### config.mk
export PLATFORM = ihp-sg13g2
export DESIGN_NAME = ps2_kbd_fifo
export DESIGN_NICKNAME = d
export VERILOG_FILES = /design/src/rtl/ps2_pkg.sv /design/src/rtl/ps2_kbd_fifo_sync_fifo.sv /design/src/rtl/ps2_kbd_fifo.sv
export SDC_FILE = /design/constraint.sdc
export NUM_CORES = 1
export LEC_CHECK = 0
export BUFFER_PORTS_ARGS = -buffer_cell sg13g2_buf_2
export CAP_MARGIN = 20
export CORE_MARGIN = 25
export CORE_UTILIZATION = 57
export DETAILED_ROUTE_END_ITERATION = 6
export MAX_ROUTING_LAYER = Metal4
export PLACE_DENSITY = 0.78
export SETUP_SLACK_MARGIN = 0.2
export SLEW_MARGIN = 20
export SYNTH_ARGS = -nofsm -noshare
export SYNTH_HDL_FRONTEND = slang
export SYNTH_SLANG_ARGS = --single-unit
export TNS_END_PERCENT = 1
### constraint.sdc
create_clock -name clk -period 2.5 [get_ports clk]
set_clock_uncertainty 0.15 [all_clocks]
set_input_delay 0.5 -clock clk [delete_from_list [all_inputs] [get_ports clk]]
set_output_delay 0.5 -clock clk [all_outputs]
set_load 0.005 [all_outputs]
### src/rtl/ps2_pkg.sv
// Shared constants and types for the PS/2 keyboard front end.
package ps2_pkg;
  localparam logic [7:0] PS2_BREAK = 8'hF0;
  localparam logic [7:0] PS2_EXT   = 8'hE0;
  localparam int         ENTRY_W   = 9;

  typedef enum logic [1:0] {IDLE, DATA, PARITY, STOP} rx_state_t;
endpackage

### src/rtl/ps2_kbd_fifo_sync_fifo.sv
// Single-clock FIFO with combinational head; drop flags a push refused while full.
module sync_fifo #(
  parameter int WIDTH = 9,
  parameter int DEPTH = 16
) (
  input  logic             clk,
  input  logic             rst,
  input  logic             push,
  input  logic             pop,
  input  logic [WIDTH-1:0] wdata,
  output logic [WIDTH-1:0] head,
  output logic             empty,
  output logic             full,
  output logic             drop
);
  localparam int AW = $clog2(DEPTH);

  logic [WIDTH-1:0] mem [DEPTH];
  logic [AW-1:0]    wr_ptr;
  logic [AW-1:0]    rd_ptr;
  logic [AW:0]      count;
  logic             do_push;
  logic             do_pop;

  assign empty   = (count == '0);
  assign full    = (count == (AW+1)'(DEPTH));
  assign do_pop  = pop & ~empty;
  // A pop in the same cycle frees the slot, so a full FIFO still accepts the push.
  assign do_push = push & (~full | do_pop);
  assign drop    = push & ~do_push;
  assign head    = mem[rd_ptr];

  always_ff @(posedge clk) begin
    if (rst) begin
      wr_ptr <= '0;
      rd_ptr <= '0;
      count  <= '0;
    end else begin
      if (do_push) wr_ptr <= wr_ptr + 1'b1;
      if (do_pop)  rd_ptr <= rd_ptr + 1'b1;
      case ({do_push, do_pop})
        2'b10:   count <= count + 1'b1;
        2'b01:   count <= count - 1'b1;
        default: count <= count;
      endcase
    end
  end

  always_ff @(posedge clk) begin
    if (do_push) mem[wr_ptr] <= wdata;
  end
endmodule

### src/rtl/ps2_kbd_fifo.sv
// PS/2 keyboard deframer with break/extended prefix handling feeding a CPU-read FIFO.
module ps2_kbd_fifo
  import ps2_pkg::*;
#(
  parameter int DEPTH       = 16,
  parameter int TIMEOUT_CYC = 50000
) (
  input  logic        clk,
  input  logic        rst,
  input  logic        ps2_clk,
  input  logic        ps2_dat,
  input  logic        rd_en,
  output logic [31:0] rd_data,
  output logic        empty,
  output logic        full,
  output logic        overflow,
  output logic        frame_err
);
  localparam int TW = $clog2(TIMEOUT_CYC + 1);

  logic                 clk_s1, clk_s2, clk_prev;
  logic                 dat_s1, dat_s2;
  logic                 fall;
  rx_state_t            state, state_nxt;
  logic [2:0]           bit_cnt;
  logic [7:0]           shift;
  logic                 par;
  logic [TW-1:0]        to_cnt;
  logic                 timeout;
  logic                 brk, ext;
  logic                 frame_good, frame_bad;
  logic                 push, drop;
  logic [ENTRY_W-1:0]   head;

  assign fall    = clk_prev & ~clk_s2;
  assign timeout = (state != IDLE) && !fall && (to_cnt == TW'(TIMEOUT_CYC - 1));

  always_comb begin
    state_nxt  = state;
    frame_good = 1'b0;
    frame_bad  = 1'b0;
    if (timeout) begin
      state_nxt = IDLE;
    end else if (fall) begin
      case (state)
        IDLE:    if (!dat_s2) state_nxt = DATA;
        DATA:    if (bit_cnt == 3'd7) state_nxt = PARITY;
        PARITY:  state_nxt = STOP;
        STOP: begin
          state_nxt = IDLE;
          if ((^{shift, par}) && dat_s2) frame_good = 1'b1;
          else                           frame_bad  = 1'b1;
        end
        default: state_nxt = IDLE;
      endcase
    end
  end

  assign frame_err = frame_bad;
  assign push      = frame_good && (shift != PS2_BREAK) && (shift != PS2_EXT) && !brk;

  always_ff @(posedge clk) begin
    if (rst) begin
      // Lines idle high; resetting the synchronizers high avoids a false edge after reset.
      clk_s1   <= 1'b1;
      clk_s2   <= 1'b1;
      clk_prev <= 1'b1;
      dat_s1   <= 1'b1;
      dat_s2   <= 1'b1;
      state    <= IDLE;
      bit_cnt  <= '0;
      shift    <= '0;
      par      <= 1'b0;
      to_cnt   <= '0;
      brk      <= 1'b0;
      ext      <= 1'b0;
      overflow <= 1'b0;
    end else begin
      clk_s1   <= ps2_clk;
      clk_s2   <= clk_s1;
      clk_prev <= clk_s2;
      dat_s1   <= ps2_dat;
      dat_s2   <= dat_s1;
      state    <= state_nxt;

      if (fall || state == IDLE) to_cnt <= '0;
      else                       to_cnt <= to_cnt + 1'b1;

      if (timeout) begin
        shift   <= '0;
        bit_cnt <= '0;
      end else if (fall) begin
        case (state)
          IDLE: bit_cnt <= '0;
          DATA: begin
            shift   <= {dat_s2, shift[7:1]};
            bit_cnt <= bit_cnt + 3'd1;
          end
          PARITY:  par <= dat_s2;
          default: ;
        endcase
      end

      if (frame_good) begin
        if (shift == PS2_BREAK)    brk <= 1'b1;
        else if (shift == PS2_EXT) ext <= 1'b1;
        else begin
          brk <= 1'b0;
          ext <= 1'b0;
        end
      end

      if (drop) overflow <= 1'b1;
    end
  end

  sync_fifo #(
    .WIDTH (ENTRY_W),
    .DEPTH (DEPTH)
  ) u_fifo (
    .clk   (clk),
    .rst   (rst),
    .push  (push),
    .pop   (rd_en),
    .wdata ({ext, shift}),
    .head  (head),
    .empty (empty),
    .full  (full),
    .drop  (drop)
  );

  assign rd_data = empty ? 32'd0 : {22'd0, 1'b1, head};
endmodule

==> results of run 1 <==
==> kinds of logic after synthesis <==
group | Yosys count | synth area share [%]
other cells | 2 | 0.0815
buf+inv | 108 | 5.97
flops | 199 | 54.7
mux | 202 | 25.6
simple gates | 187 | 9.93
compound gates | 26 | 1.39
xor+xnor | 28 | 2.28
==> metrics by stage <==
| stage | cells | power (uW) | hold WS, ns | setup WS (ns) |
|---|---|---|---|---|
| finish | 1014 | 7250 | 0.137 | 0.279 |
| global route | 1014 | 7430 | 0.110 | 0.124 |
| CTS | 1013 | 7270 | 0.118 | 0.161 |
| detailed placement | 957 | 4400 | 0.127 | 0.316 |
| global placement | 957 | 4400 | 0.118 | 0.343 |
| floorplan | 971 | 4400 | 0.116 | 0.584 |
==> layer usage <==
| layer | share of wire [%] | GRT usage (%) |
|---|---|---|
| Metal5 | 0 | - |
| Metal2 | 56 | 18.2 |
| Metal4 | 0.91 | 0.0596 |
| Metal3 | 43 | 11.4 |
==> power groups by stage <==
stage	registers, uW	clock network, uW	logic, uW
finish	4310	2880	66.4
CTS	4310	2910	56.2
global route	4310	3040	77.5
floorplan	4350	0	56.5
detailed placement	4350	0	56.1
global placement	4350	0	55.8
==> worst max-delay path by stage <==
| stage | startpoint | slack (ns) | to |
|---|---|---|---|
| detailed placement | rd_en | 0.32 | u_fifo.mem[14][3] |
| CTS | shift[3] | 0.16 | frame_err |
| finish | flop | 0.28 | rd_data[4] |
| floorplan | flop | 0.58 | rd_data[0] |
| global placement | rd_en | 0.34 | u_fifo.mem[13][0] |
| global route | shift[0] | 0.12 | u_fifo.mem[14][6] |
==> worst reg2reg max path, stage delays in order, from the launching register on <==
cell and delay [ns]:
dfrbpq_1 0.28, xnor2_1 0.18, xnor2_1 0.26, nand4_1 0.15, mux2_1 0.23, buf_1 0.18, nor3_2 0.24, buf_1 0.22
mux2_1 0.19
==> registers in the layout, indices dropped and copies added (netlist names), 2 cells and up, named ones only <==
| name | flops |
|---|---|
| u_fifo.rd_ptr | 4 |
| bit_cnt | 3 |
| u_fifo.mem | 144 |
| u_fifo.count | 5 |
| shift | 8 |
| state | 2 |
| u_fifo.wr_ptr | 4 |
| to_cnt | 16 |
==> cell type report <==
class                           instances  area share, %
Tie cell                              221           7.78
Sequential cell                       199           47.3
Clock buffer                           49           7.29
Timing Repair Buffer                   83           3.25
Multi-Input combinational cell        443           33.9
Clock inverter                          7          0.185
Inverter                               12          0.325
==> Yosys cell counts, drive strengths merged <==
master  count
mux4       45
and3        3
nor2       43
or4         6
nand4      21
and4        6
nor4        4
nand2      32
or2         8
nand3      11
tielo       1
o21ai       4
nand2b      6
a22oi       2
nor3       19
buf        96
a221oi      1
nand3b      2
a21o        1
a21oi      18
dfrbpq    199
inv        12
mux2      157
xor2       13
and2       15
or3         1
tiehi       1
xnor2      15
nor2b      10
==> timing repair <==
item	CTS	global route
resized for setup	7	5
setup buffers	0	1
endpoints found under the hold margin	0	0
pin swaps	0	1
endpoints found under the setup margin	10	55
==> flow_metrics.tcl, run 1 <==
set metrics [dict create \
    status "finished, violations left" \
    violations "fanout limit" \
    seqPwrFrac_pct 59.4 \
    grt_util_all_layers_pct 10.0 \
    final.setup.tns_ns 0 \
    nNetsFinal 1014 \
    swShare_pct 14.2 \
    grt_max_degree 17 \
    drive_gt1_share_pct 9.27 \
    wl_metal2_um 15300 \
    finalWorstPathRequiredPeriod_ns 2.22 \
    syn_inst 752 \
    vias_per_cell 5.72 \
    synthDistinctLibCells 37 \
    multi_input_area_sq_um 6990 \
    clkSinkCount 199 \
    path_max_fanout 8 \
    die_w_um 227 \
    cts_tree "done" \
    worstHoldStart "clk_s1" \
    fmax_mhz 450 \
    worst-path-stages 6 \
    place_area_sq_um 19000 \
    antenna_found_initial 0 \
    hp-class "reg -> reg" \
    overflow 0 \
    cp_num_buf_inv 3 \
    crit_path_end_kind "output pin" \
    drc 0 \
    avgRoutedWirePerCell_um 27.1 \
    timing.critical_path.max_delay_family "multiplexers" \
    syn2layout_area_growth_pct 15.8 \
    worstPathArrival_ns 1.57 \
    dr_wl_metal4_um 251 \
    layout_common_cells "tiehi (199), dfrbpq_1 (195), mux2_1 (156)" \
    hold_violations 0 \
    h-tree-depth 5 \
    clock_path_buffers 3 \
    detail-route-antenna-nets 0 \
    power_switching_uw 1030 \
    grt_pass1_vias 6342 \
    drv_fanout 1 \
    yosysTopAreaCell "dfrbpq_1" \
    ys_ff_latch 199 \
    nWellTaps 0 \
    synth_area_leaders "dfrbpq_1 (55%), mux2_1 (16%), mux4_1 (9.6%), buf_1 (2.7%), nor2_1 (1.8%)" \
    startpoint_type "flop" \
    cp_cell_sequence "buf_8, buf_2, mux4_1, mux4_1, and2_1, buf_2" \
    gp_congestion 0.599 \
    coreArea_sq_um 30600 \
    io_pins 41 \
    r2r-start "shift[0]" \
    holdPathStages 1 \
    power.share.clock_pct 39.7 \
    cell_internal_pwr_uw 6220 \
    clk_latency_ns 0.37 \
    regArea_sq_um 9760 \
    fillCellCount 1321 \
    r2r-end "u_fifo.mem[14][3]" \
    ys_warn_count 1 \
    initial_core_util_pct 58.2 \
    syn-cell-area_sq_um 17800 \
    critical_path_class "reg -> out" \
    p_comb_share_pct 0.9 \
    finalCritPeriodShare_pct 88.9 \
    r2r_setup_slack_ns 0.30 \
    layout_commonest_cell "tiehi" \
    rsz0062_at_grt "true" \
    finish.utilization_pct 67.3 \
    dieArea_sq_um 51400 \
    die-height_um 227 \
    hold_buffers 0 \
    crit_required_ns 1.85 \
    numCtsBuffers 49 \
    min_to "clk_s2" \
    vias 5798 \
    power.leakage_uw 0.759 \
    stdcell_area_sq_um 20600 \
    slew_viol_final 0 \
    place.port_buffers 18 \
    clk_root_buffer_cell "buf_8" \
    antenna_cells 0 \
    drtIter0Drc 230 \
    worst_pin_slew_ns 0.388 \
    max-cap-violations 0 \
    netlist.area_leader.share_pct 54.7 \
    yosysSeqAreaShare_pct 54.7 \
    row_count 46 \
    finalSetupViolations 0 \
    dr.pass1.iters 4 \
    ir_worst_vdd_v 0.0136 \
    wl_metal3_um 11900 \
    reg2regPathDepth 8 \
    dp_hpwl_um 20500 \
    max_slew_margin_pct 84.5 \
    clk_pin_slew_ns 0.03 \
    avgSynthCellArea_sq_um 23.7 \
    powerDensity_nw_per_um2 352 \
    wl_um 27500 \
    cp_slowest_stage_delay_ns 0.26 \
    cpMaxStageDelayCell "mux4_1" \
    grt_pass1_wl_um 43200 \
]
No activity file was read; power rests on OpenSTA's default activity.
==> run 2, diff against run 1 <==
--- a/config.mk
+++ b/config.mk
@@ -7,7 +7,7 @@
 export LEC_CHECK = 0
 export BUFFER_PORTS_ARGS = -buffer_cell sg13g2_buf_2
 export CAP_MARGIN = 20
-export CORE_MARGIN = 25
+export CORE_ASPECT_RATIO = 2
 export CORE_UTILIZATION = 57
 export DETAILED_ROUTE_END_ITERATION = 6
 export MAX_ROUTING_LAYER = Metal4
==> constraint.sdc (replaced) <==
create_clock -name clk -period 2.4 [get_ports clk]
set_clock_uncertainty 0.15 [all_clocks]
set_input_delay 0.48 -clock clk [delete_from_list [all_inputs] [get_ports clk]]
set_output_delay 0.48 -clock clk [all_outputs]
set_load 0.005 [all_outputs]
==> flow_metrics.tcl, run 2 (synthesized netlist as in run 1, its figures left out) <==
set metrics [dict create \
    status "finished, violations left" \
    violations "fanout limit" \
    fmax_mhz 458 \
    crit_required_ns 1.77 \
    detail-route-antenna-nets 0 \
    finish.utilization_pct 68.0 \
    h-tree-depth 5 \
    drc 0 \
    hold_buffers 0 \
    antenna_found_initial 0 \
    wl_um 27000 \
    antenna_cells 0 \
    clock_path_buffers 3 \
    startpoint_type "flop" \
    io_pins 41 \
    largest_register_ffs 144 \
    cpMaxStageDelayCell "dfrbpq_2" \
    stdcell_area_sq_um 20800 \
    max_slew_margin_pct 71.3 \
    reg2regPathDepth 7 \
    dr.pass1.iters 4 \
    cp-endpoint "rd_data[6]" \
    crit_path_end_kind "output pin" \
    dp_hpwl_um 20700 \
    grt_util_all_layers_pct 11.5 \
    cts_tree "done" \
    clk_pin_slew_ns 0.03 \
    initial_core_util_pct 58.3 \
    power.leakage_uw 0.740 \
    final.setup.tns_ns 0 \
    gp_congestion 0.599 \
    regMostFlops "u_fifo.mem" \
    nWellTaps 0 \
    drv_fanout 1 \
    path_max_fanout 8 \
    coreArea_sq_um 30500 \
    finalSetupViolations 0 \
    grt_pass1_wl_um 43100 \
    cp_cell_sequence "buf_8, buf_2, mux4_1, mux4_1, and2_1, buf_2" \
    hp-class "in -> reg" \
    numCtsBuffers 49 \
    place.port_buffers 18 \
    worstPathArrival_ns 1.55 \
    critical_path_class "reg -> out" \
    avgRoutedWirePerCell_um 26.4 \
    layout_common_cells "tiehi (199), dfrbpq_1 (195), mux2_1 (156)" \
    cp_slowest_stage_delay_ns 0.29 \
    r2r-end "u_fifo.mem[2][1]" \
    rsz0062_at_grt "true" \
    drive_gt1_share_pct 10.5 \
    row_count 65 \
    clk_root_buffer_cell "buf_8" \
    layout_commonest_cell "tiehi" \
    max-cap-violations 0 \
    slew_viol_final 0 \
    clk_latency_ns 0.37 \
    syn2layout_area_growth_pct 16.6 \
    drtIter0Drc 353 \
    r2r_setup_slack_ns 0.32 \
    grt_max_degree 17 \
    vias_per_cell 5.73 \
    ir_worst_vdd_v 0.00841 \
    hold_violations 0 \
    total_power_uw 7540 \
    hold_ws_ns 0.124 \
    grt_pass1_vias 6241 \
    dieArea_sq_um 45600 \
    powerDensity_nw_per_um2 363 \
    finalCritPeriodShare_pct 90.9 \
    worst_pin_slew_ns 0.718 \
    reg.largest.list "u_fifo.mem (144), to_cnt (16), shift (8)" \
    r2r-start "shift[7]" \
    place_area_sq_um 19200 \
    finalWorstPathRequiredPeriod_ns 2.18 \
    nNetsFinal 1026 \
    die-height_um 285 \
    clkSinkCount 199 \
    vias 5874 \
    overflow 0 \
    die_w_um 160 \
]
==> run 2: cell types whose count changed in the layout (fill, tap and decap cells not counted), sizes merged <==
cell and delta:
buf +12
==> run 2: how the worst min path moves through the flow <==
stage,to,startpoint,cells past startpoint
2_1_floorplan,clk_s2,clk_s1,1
3_5_place_dp,overflow,overflow,2
6_report,clk_s1,ps2_clk,2
4_1_cts,clk_s1,ps2_clk,2
3_3_place_gp,clk_s2,clk_s1,1
5_1_grt,clk_s1,ps2_clk,2
==> run 2: routing by layer <==
metal | part of all wire (%) | wire [um] | track usage (%)
Metal4 | 3.7 | 1010 | 0.258
Metal2 | 62 | 16800 | 24.6
Metal5 | 0 | 0 | -
Metal3 | 34 | 9200 | 9.98
==> run 2: worst max-delay path, delay by kind of cell (launching register included) <==
family	cells	cell delay (ns)
buf+inv	3	0.35
flops	1	0.29
simple gates	1	0.08
mux	2	0.44
==> run 2: stage by stage <==
step,worst slack (ns),cells
6_report,0.218,1026
5_1_grt,0.124,1026
3_5_place_dp,0.273,968
2_1_floorplan,0.504,971
4_1_cts,0.176,1026
3_3_place_gp,0.313,968
==> run 2: what timing repair did <==
item,in CTS,in global routing
pin swaps,2,2
resized for setup,7,5
endpoints found under the setup margin,10,15
setup buffers,2,0
==> run 2: cell type report <==
class                      count  area [sq um]
fill                        1344          9770
sequential                   199          9760
multi-input combinational    443          6990
timing repair buffer          95           816
clock inverter                 7          38.1
clock buffer                  49          1500
inverter                      12          67.1
tie                          221          1600
==> run 2: where the power goes <==
group / switching [uW] / internal, uW / total, uW
clock: 998 / 1990 / 2990
combinational: 56.9 / 9.82 / 66.8
sequential: 1.89 / 4490 / 4490
